===== config.mk =====
export PLATFORM = asap7
export DESIGN_NAME = pc_fetch_stage
export DESIGN_NICKNAME = d
export VERILOG_FILES = /design/src/rtl/pc_fetch_stage.sv
export SDC_FILE = /design/constraint.sdc
export NUM_CORES = 1
export LEC_CHECK = 0
export ABC_AREA = 1
export BUFFER_PORTS_ARGS = -buffer_cell BUFx2_ASAP7_75t_R
export CORE_AREA = 3 3 35.2 35.4
export CORNER = BC
export DETAILED_ROUTE_END_ITERATION = 12
export DIE_AREA = 0 0 38.2 38.4
export GPL_ROUTABILITY_DRIVEN = 0
export PLACE_DENSITY = 0.48
export SYNTH_ARGS = -nofsm -noshare
export SYNTH_HDL_FRONTEND = slang
export SYNTH_SLANG_ARGS = --single-unit
export TNS_END_PERCENT = 10

===== constraint.sdc =====
# times in ps, capacitances in fF
create_clock -name clk -period 270 [get_ports clk]
set_clock_uncertainty 5 [all_clocks]
set_input_delay 27 -clock clk [delete_from_list [all_inputs] [get_ports clk]]
set_output_delay 27 -clock clk [all_outputs]
set_load 1 [all_outputs]

===== src/rtl/pc_fetch_stage.sv =====
// Instruction fetch stage: owns the PC, issues imem requests and presents fetched
// instructions on the IF/ID registers, with a one-entry buffer to absorb downstream stalls.
module pc_fetch_stage #(
    parameter int                 ADDR_W     = 64,
    parameter int                 INSTR_W    = 64,
    parameter int                 STEP       = 8,
    parameter int                 ALIGN_BITS = 3,
    parameter logic [ADDR_W-1:0]  RESET_VEC  = '0
) (
    input  logic               clk,
    input  logic               rst,
    input  logic               stall,
    input  logic               redirect_valid,
    input  logic [ADDR_W-1:0]  redirect_addr,
    input  logic               trap_valid,
    input  logic [ADDR_W-1:0]  trap_addr,
    output logic               imem_req,
    output logic [ADDR_W-1:0]  imem_addr,
    input  logic               imem_ack,
    input  logic [INSTR_W-1:0] imem_rdata,
    output logic [ADDR_W-1:0]  PC,
    output logic               if_valid,
    output logic [ADDR_W-1:0]  if_pc,
    output logic [INSTR_W-1:0] if_instr,
    output logic               misalign_err
);

    localparam logic [ADDR_W-1:0] ALIGN_MASK = ~({ADDR_W{1'b1}} << ALIGN_BITS);
    localparam logic [ADDR_W-1:0] STEP_INC   = ADDR_W'(STEP);

    typedef enum logic {FETCH, HELD} state_t;

    state_t              state, next_state;
    logic [ADDR_W-1:0]   buf_pc, next_buf_pc;
    logic [INSTR_W-1:0]  buf_instr, next_buf_instr;
    logic [ADDR_W-1:0]   next_pc, next_if_pc, target;
    logic [INSTR_W-1:0]  next_if_instr;
    logic                next_if_valid, next_misalign, redirect;

    assign imem_req  = (state == FETCH);
    assign imem_addr = PC;

    // Trap outranks branch redirect; both share one target mux.
    assign redirect = trap_valid | redirect_valid;
    assign target   = trap_valid ? trap_addr : redirect_addr;

    always_ff @(posedge clk) begin
        if (rst) begin
            state        <= FETCH;
            PC           <= RESET_VEC & ~ALIGN_MASK;
            if_valid     <= 1'b0;
            if_pc        <= '0;
            if_instr     <= '0;
            misalign_err <= 1'b0;
            buf_pc       <= '0;
            buf_instr    <= '0;
        end else begin
            state        <= next_state;
            PC           <= next_pc;
            if_valid     <= next_if_valid;
            if_pc        <= next_if_pc;
            if_instr     <= next_if_instr;
            misalign_err <= next_misalign;
            buf_pc       <= next_buf_pc;
            buf_instr    <= next_buf_instr;
        end
    end

    always_comb begin
        next_state     = state;
        next_pc        = PC;
        next_if_valid  = if_valid;
        next_if_pc     = if_pc;
        next_if_instr  = if_instr;
        next_misalign  = 1'b0;
        next_buf_pc    = buf_pc;
        next_buf_instr = buf_instr;

        if (redirect) begin
            // Redirect wins over stall and drops both the ack data and any buffered entry.
            next_state    = FETCH;
            next_pc       = target & ~ALIGN_MASK;
            next_if_valid = 1'b0;
            next_misalign = |(target & ALIGN_MASK);
        end else begin
            case (state)
                FETCH: begin
                    if (imem_ack) begin
                        next_pc = PC + STEP_INC;
                        if (!stall) begin
                            next_if_valid = 1'b1;
                            next_if_pc    = PC;
                            next_if_instr = imem_rdata;
                        end else begin
                            next_buf_pc    = PC;
                            next_buf_instr = imem_rdata;
                            next_state     = HELD;
                        end
                    end else if (!stall) begin
                        next_if_valid = 1'b0;
                    end
                end
                HELD: begin
                    if (!stall) begin
                        next_if_valid = 1'b1;
                        next_if_pc    = buf_pc;
                        next_if_instr = buf_instr;
                        next_state    = FETCH;
                    end
                end
                default: next_state = FETCH;
            endcase
        end
    end

endmodule


==> flow_metrics.env, run 1 <==
export IMPL_dieArea_sq_um=1470
export IMPL_layout_drive_gt1_share_pct=51.6
export IMPL_dpl_cell_count=2725
export IMPL_worstReg2RegEnd="PC[35]$_SDFFE_PP0P_"
export IMPL_hold_viol=0
export IMPL_ys_seq_area_share_pct=35.6
export IMPL_numCtsBuffers=20
export IMPL_worst_path_largest_cell_delay_ps=53
export IMPL_rsz0062_at_grt="false"
export IMPL_clk_pin_slew_ps=15
export IMPL_critPathArrivalTime_ps=229
export IMPL_routedLengthm2_mm=3.31
export IMPL_maxCapViolCount=0
export IMPL_routedWlPerCell_um=2.74
export IMPL_vias=21500
export IMPL_m3WireLength_mm=4.06
export IMPL_fin_hold_ws_ps=3.78
export IMPL_worst_setup_path_end_kind="output port"
export IMPL_whs_path_depth=5
export IMPL_layout_commonest_cell="BUFx2"
export IMPL_cts_buffer_depth=3
export IMPL_synth_top_area_share_pct=35.6
export IMPL_hold_path_startpoint="redirect_addr[45]"
export IMPL_path_cells="BUFx6f > BUFx3 > BUFx2"
export IMPL_nNetsFinal=3097
export IMPL_period_needed_ps=261
export IMPL_clock_latency_ps=74
export IMPL_fin_crit_sh_pct=96.6
export IMPL_synth_area_sq_um=257
export IMPL_die_w_um=38.2
export IMPL_coreArea_sq_um=1030
export IMPL_relSlewSlack_pct=32.4
export IMPL_ir_drop_uv=7220
export IMPL_vias_per_cell=6.68
export IMPL_tightest_slew_ps=216
export IMPL_run_status="complete, no violations"
export IMPL_setup_viol_count_final=0
export IMPL_numPortBuffers=447
export IMPL_dpl_hpwl_mm=6.89
export IMPL_drt_iter0_markers=447
export IMPL_antennaDiodeCount=0
export IMPL_yosysUniqueCellTypes=28
export IMPL_grt_pass1_vias=20200
export IMPL_crit_type="flop to output port"
export IMPL_clock_sinks=314
export IMPL_crit_fanout=27
export IMPL_synth_area_leader_cell="DFFHQNx1"
export IMPL_cpMaxStageDelayCell="DFFHQNx3"
export IMPL_p_leak_nw=209
export IMPL_hold_class="input port to flop"
export IMPL_fin_cells=3211
export IMPL_grt_max_degree=75
export IMPL_worst_setup_path_start_kind="flop"
export IMPL_ios=457
export IMPL_grt_pass1_wl_mm=12.7
export IMPL_post_place_ws_ps=34.8
export IMPL_wl_mm=8.80
export IMPL_drtAntennaViolNets=0
export IMPL_final_cell_mix="902 x BUFx2, 505 x NAND2x1, 313 x DFFHQNx1, 274 x OA211x2, 208 x INVx1"
export IMPL_area_growth_pct=28.1
export IMPL_core_rowCount=119
export IMPL_reg2reg_from="PC[3]$_SDFFE_PP0P_"
export IMPL_synthCells=2143
export IMPL_ys_warn_count=1
export IMPL_die_h_um=38.4
export IMPL_holdPathEnd="PC[45]$_SDFFE_PP0P_"
export IMPL_htreeDepth=1
export IMPL_power_mw=4.37
export IMPL_cts_resized=0
export IMPL_fin_setup_tns_ps=0
export IMPL_setup_ws_ps=9.22
export IMPL_design_area_sq_um=329
export IMPL_post_route_util_pct=31.9
export IMPL_critPathRequiredTime_ps=238
export IMPL_cts_tree="built"
export IMPL_syn_area_per_cell_sq_um=0.120
export IMPL_final_max_slew_violation_count=0
export IMPL_ys_top_cells_by_area="DFFHQNx1 36%, NAND2x1 17%, OA211x2 12%"
export IMPL_power_density_nw_per_um2=13300
export IMPL_start_util_pct=24.9
export IMPL_ys_ff_latch=314
export IMPL_r2r_setup_slack_ps=19
export IMPL_grt_usage_pct=6.92
export IMPL_cts_root_buf="BUFx8"
export IMPL_grt_overflow=0
export IMPL_place_area_sq_um=288
export IMPL_dr_wl_m4_um=893
export IMPL_firstDrtPassIters=4
export IMPL_reg2reg_depth=9
export IMPL_fmax_mhz=3830
export IMPL_drc_errors=0
==> report_power, final <==
part	switching (mW)	total (mW)	internal, mW
clock network	0.684	1.50	0.821
logic	0.437	0.927	0.490
registers	0.0767	1.94	1.86
==> cell usage after synthesis <==
cell / number
NOR2x1: 163
NAND3x1: 7
AND2x2: 13
INVx2: 6
BUFx2: 217
NOR3x1: 1
BUFx6f: 1
OA211x2: 274
OAI21x1: 23
AO22x1: 1
AO221x1: 12
DFFHQNx1: 314
INVx1: 209
NAND2x1: 505
AND4x2: 1
AOI21x1: 70
OR4x1: 5
OR2x2: 22
AND4x1: 4
OA21x2: 177
TIELOx1: 1
AO21x1: 67
BUFx4f: 8
AND3x1: 5
AOI221x1: 17
BUFx3: 5
NOR2x2: 7
NAND2x2: 8
==> repair_timing <==
item / in CTS / in global routing
hold buffers: 448 / 2
setup buffers: 0 / 0
endpoints found under the hold margin: 192 / 2
==> how the worst max path moves through the flow <==
| stage | to | cells past startpoint | from | slack, ps |
|---|---|---|---|---|
| after global routing | imem_req | 3 | state$_SDFF_PP0_ | 1 |
| after floorplan | PC[62]$_SDFFE_PP0P_ | 9 | PC[3]$_SDFFE_PP0P_ | 54 |
| after global placement | PC[60]$_SDFFE_PP0P_ | 9 | PC[3]$_SDFFE_PP0P_ | 36 |
| final | imem_req | 3 | state$_SDFF_PP0_ | 9 |
| after detailed placement | PC[60]$_SDFFE_PP0P_ | 9 | PC[3]$_SDFFE_PP0P_ | 35 |
| after CTS | imem_req | 3 | state$_SDFF_PP0_ | 8 |
==> state kept, by name (all words and copies together), names as in the netlist <==
signal        cells
state             1
PC               61
if_pc            61
buf_pc           61
if_instr         64
buf_instr        64
misalign_err      1
if_valid          1
==> critical path: cells and delay by family, from the launching register on <==
| kind | cells | cell delay (ps) |
|---|---|---|
| buf+inv | 3 | 86 |
| flops | 1 | 53 |
==> routing by layer <==
layer	vias to the layer above	share of wire [%]	global-route usage [%]
M1	8504	-	-
M2	11600	38	14.4
M3	1036	46	13.7
M4	304	10	3.13
M5	2	6.1	2.51
M6	0	0	0
M7	-	0	0
==> logic make-up (layout without fill, tap and decap cells) <==
group / after synthesis / count (layout) / share of synthesized area (%)
and+or+nand+nor: 741 / 741 / 25.9
AOI/OAI and AO/OA: 641 / 641 / 28.1
buffers and inverters: 446 / 1208 / 10.4
DFF: 314 / 314 / 35.6
other: 1 / 9 / 0.0170
==> cell type report <==
cell class	instances	area, sq um
clock buffer	32	7.92
clock inverter	4	0.394
fill	4951	703
sequential	314	91.6
multi-input combinational	1382	139
tap	298	8.69
tie	9	0.394
inverter	215	9.52
timing repair buffer	957	72.0
Power figures use the tool's default switching activity.
==> run 2: changes to the inputs <==
ABC_AREA = default   (was 1)
CORE_AREA = 3 3 33.9 34.1   (was 3 3 35.2 35.4)
DIE_AREA = 0 0 36.9 37.1   (was 0 0 38.2 38.4)
MAX_ROUTING_LAYER = M5   (was default)
==> flow_metrics.env, run 2 <==
export IMPL_run_status="complete, but fails checks"
export IMPL_violations="slew limit"
export IMPL_relSlewSlack_pct=-1.68
export IMPL_ys_top_cells_by_area="DFFHQNx1 39%, OA211x2 14%, AOI211x1 9.7%"
export IMPL_die_h_um=37.1
export IMPL_hold_class="input port to flop"
export IMPL_routedWlPerCell_um=3.15
export IMPL_design_area_sq_um=306
export IMPL_grt_pass1_wl_mm=12.6
export IMPL_final_max_slew_violation_count=10
export IMPL_synthTopCellsByCount="314 x DFFHQNx1, 291 x OA211x2, 228 x BUFx2"
export IMPL_vias=20600
export IMPL_cts_resized=0
export IMPL_place_area_sq_um=272
export IMPL_grt_usage_pct=9.57
export IMPL_hold_path_startpoint="redirect_addr[49]"
export IMPL_cts_tree="built"
export IMPL_dpl_cell_count=2416
export IMPL_start_util_pct=24.9
export IMPL_numPortBuffers=447
export IMPL_worstReg2RegEnd="PC[53]$_SDFFE_PP0P_"
export IMPL_coreArea_sq_um=949
export IMPL_largestRegisters="buf_instr (64), if_instr (64)"
export IMPL_nNetsFinal=2696
export IMPL_reg2reg_depth=8
export IMPL_synth_area_sq_um=236
export IMPL_whs_path_depth=4
export IMPL_ios=457
export IMPL_fin_cells=2796
export IMPL_rsz0062_at_grt="false"
export IMPL_layout_commonest_cell="BUFx2"
export IMPL_synthCells=1792
export IMPL_clock_latency_ps=73
export IMPL_firstDrtPassIters=4
export IMPL_clk_pin_slew_ps=17
export IMPL_crit_fanout=7
export IMPL_dr_wl_m4_mm=1.04
export IMPL_setup_viol_count_final=0
export IMPL_ir_drop_uv=5610
export IMPL_antennaDiodeCount=0
export IMPL_yosysUniqueCellTypes=31
export IMPL_p_leak_nw=187
export IMPL_syn_area_per_cell_sq_um=0.132
export IMPL_die_w_um=36.9
export IMPL_drc_errors=0
export IMPL_fmax_mhz=3810
export IMPL_fin_setup_tns_ps=0
export IMPL_critPathRequiredTime_ps=328
export IMPL_m3WireLength_mm=3.84
export IMPL_hold_viol=0
export IMPL_period_needed_ps=262
export IMPL_synthArstFlopShare_pct=0
export IMPL_ys_seq_area_share_pct=38.8
export IMPL_cts_root_buf="BUFx8"
export IMPL_final_cell_mix="794 x BUFx2, 313 x DFFHQNx1, 291 x OA211x2, 212 x NAND2x1, 211 x INVx1"
export IMPL_grt_overflow=0
export IMPL_critPathArrivalTime_ps=320
export IMPL_routedLengthm2_mm=3.58
export IMPL_cts_buffer_depth=3
export IMPL_layout_drive_gt1_share_pct=56.0
export IMPL_cts_setup_buffers=0
export IMPL_grt_max_degree=72
export IMPL_post_route_util_pct=32.2
export IMPL_r2r_setup_slack_ps=8
export IMPL_worst_setup_path_end_kind="flop"
export IMPL_area_growth_pct=29.3
export IMPL_core_rowCount=114
export IMPL_ys_ff_latch=314
export IMPL_dpl_hpwl_mm=6.69
export IMPL_power_density_nw_per_um2=13800
export IMPL_clock_sinks=314
export IMPL_synth_ff_type="DFFHQNx1"
export IMPL_fin_crit_sh_pct=97.1
export IMPL_ys_warn_count=1
export IMPL_numCtsBuffers=19
export IMPL_drtAntennaViolNets=0
export IMPL_drt_iter0_markers=513
export IMPL_synth_top_area_share_pct=38.8
export IMPL_worst_setup_path_start_kind="flop"
export IMPL_synth_area_leader_cell="DFFHQNx1"
export IMPL_crit_type="flop to flop"
export IMPL_grt_pass1_vias=19000
export IMPL_reg2reg_from="PC[29]$_SDFFE_PP0P_"
export IMPL_dieArea_sq_um=1370
export IMPL_top_layer="M5"
export IMPL_holdPathEnd="PC[49]$_SDFFE_PP0P_"
export IMPL_synth_most_common_cell="DFFHQNx1"
export IMPL_vias_per_cell=7.36
export IMPL_wl_mm=8.80
export IMPL_tightest_slew_ps=325
export IMPL_htreeDepth=1
export IMPL_maxCapViolCount=0
-- run 2: changes by cell type in the layout (fill, tap and decap cells not counted), moves of 18 or more --
cell      change
AO21x1       -40
AO221x1      +18
AOI211x1    +131
AOI21x1      -65
BUFx2       -108
BUFx3        +56
NAND2x1     -293
NOR2x1      -145
OA21x2      -128
OA222x2      +24
OR2x2        +56
OR3x1        +48
OR4x1        +33
-- run 2: critical path, cell delays in order, from the launching register on --
cell and delay [ps]:
DFFHQNx1 47, OR4x1 32, OR5x1 42, OR3x1 31, BUFx3 22, OA21x2 19, OR3x1 22, AOI221x1 12
BUFx2 20
-- run 2: area by class of cell --
cell class	count	area (sq um)
repair buffers	911	69.5
flip-flops and latches	314	91.6
multi-input cells	1030	118
inverters	213	9.36
fillers	4392	644
tie cells	9	0.394
clock inverters	6	0.744
well taps	286	8.34
clock buffers	27	7.42
-- run 2: cells by family (layout without fill, tap and decap cells) --
kind of cell    count (synthesis)  in the layout  share of synthesized area, %
simple gates                  439            439                          16.8
compound gates                586            586                          32.8
other cells                     1              9                        0.0185
buf+inv                       447           1157                          11.3
flops                         314            314                          38.8
xor+xnor                        5              5                         0.339
-- run 2: power breakdown --
| group | total (mW) | switching, mW | internal (mW) | leakage (nW) |
|---|---|---|---|---|
| Clock | 1.46 | 0.677 | 0.787 | 7.74 |
| Combinational | 0.816 | 0.387 | 0.429 | 128 |
| Sequential | 1.92 | 0.0613 | 1.86 | 51.4 |
| Total | 4.20 | 1.13 | 3.08 | 187 |
-- run 2: how the worst max path moves through the flow --
stage / startpoint / endpoint / slack (ps) / cells after the start
6_report: PC[29]$_SDFFE_PP0P_ / PC[53]$_SDFFE_PP0P_ / 8 / 8
4_1_cts: PC[14]$_SDFFE_PP0P_ / PC[46]$_SDFFE_PP0P_ / 3 / 8
3_3_place_gp: PC[6]$_SDFFE_PP0P_ / PC[54]$_SDFFE_PP0P_ / 12 / 7
5_1_grt: PC[29]$_SDFFE_PP0P_ / PC[53]$_SDFFE_PP0P_ / 1 / 8
3_5_place_dp: PC[7]$_SDFFE_PP0P_ / PC[54]$_SDFFE_PP0P_ / 10 / 7
2_1_floorplan: PC[6]$_SDFFE_PP0P_ / PC[42]$_SDFFE_PP0P_ / 2 / 9
-- run 2: per-stage QoR --
step	setup slack, ps	hold slack [ps]	total power, mW
global route	1.20	0.135	4.33
floorplan	2.42	21.5	2.41
CTS	3.23	0.0118	4.23
detailed placement	10.0	35.0	2.68
finish	7.85	3.22	4.20
global placement	12.5	35.1	2.68
-- run 2: per-layer routing --
layer | global-route usage, % | vias to the layer above
M7 | - | -
M6 | - | 0
M5 | 1.60 | 0
M4 | 3.36 | 223
M3 | 13.7 | 1291
M2 | 17.3 | 11400
M1 | - | 7709
-- run 2: timing repair --
item                                    in CTS  in global routing
hold buffers                               339                  8
endpoints found under the hold margin      180                  7
endpoints found under the setup margin       0                  0
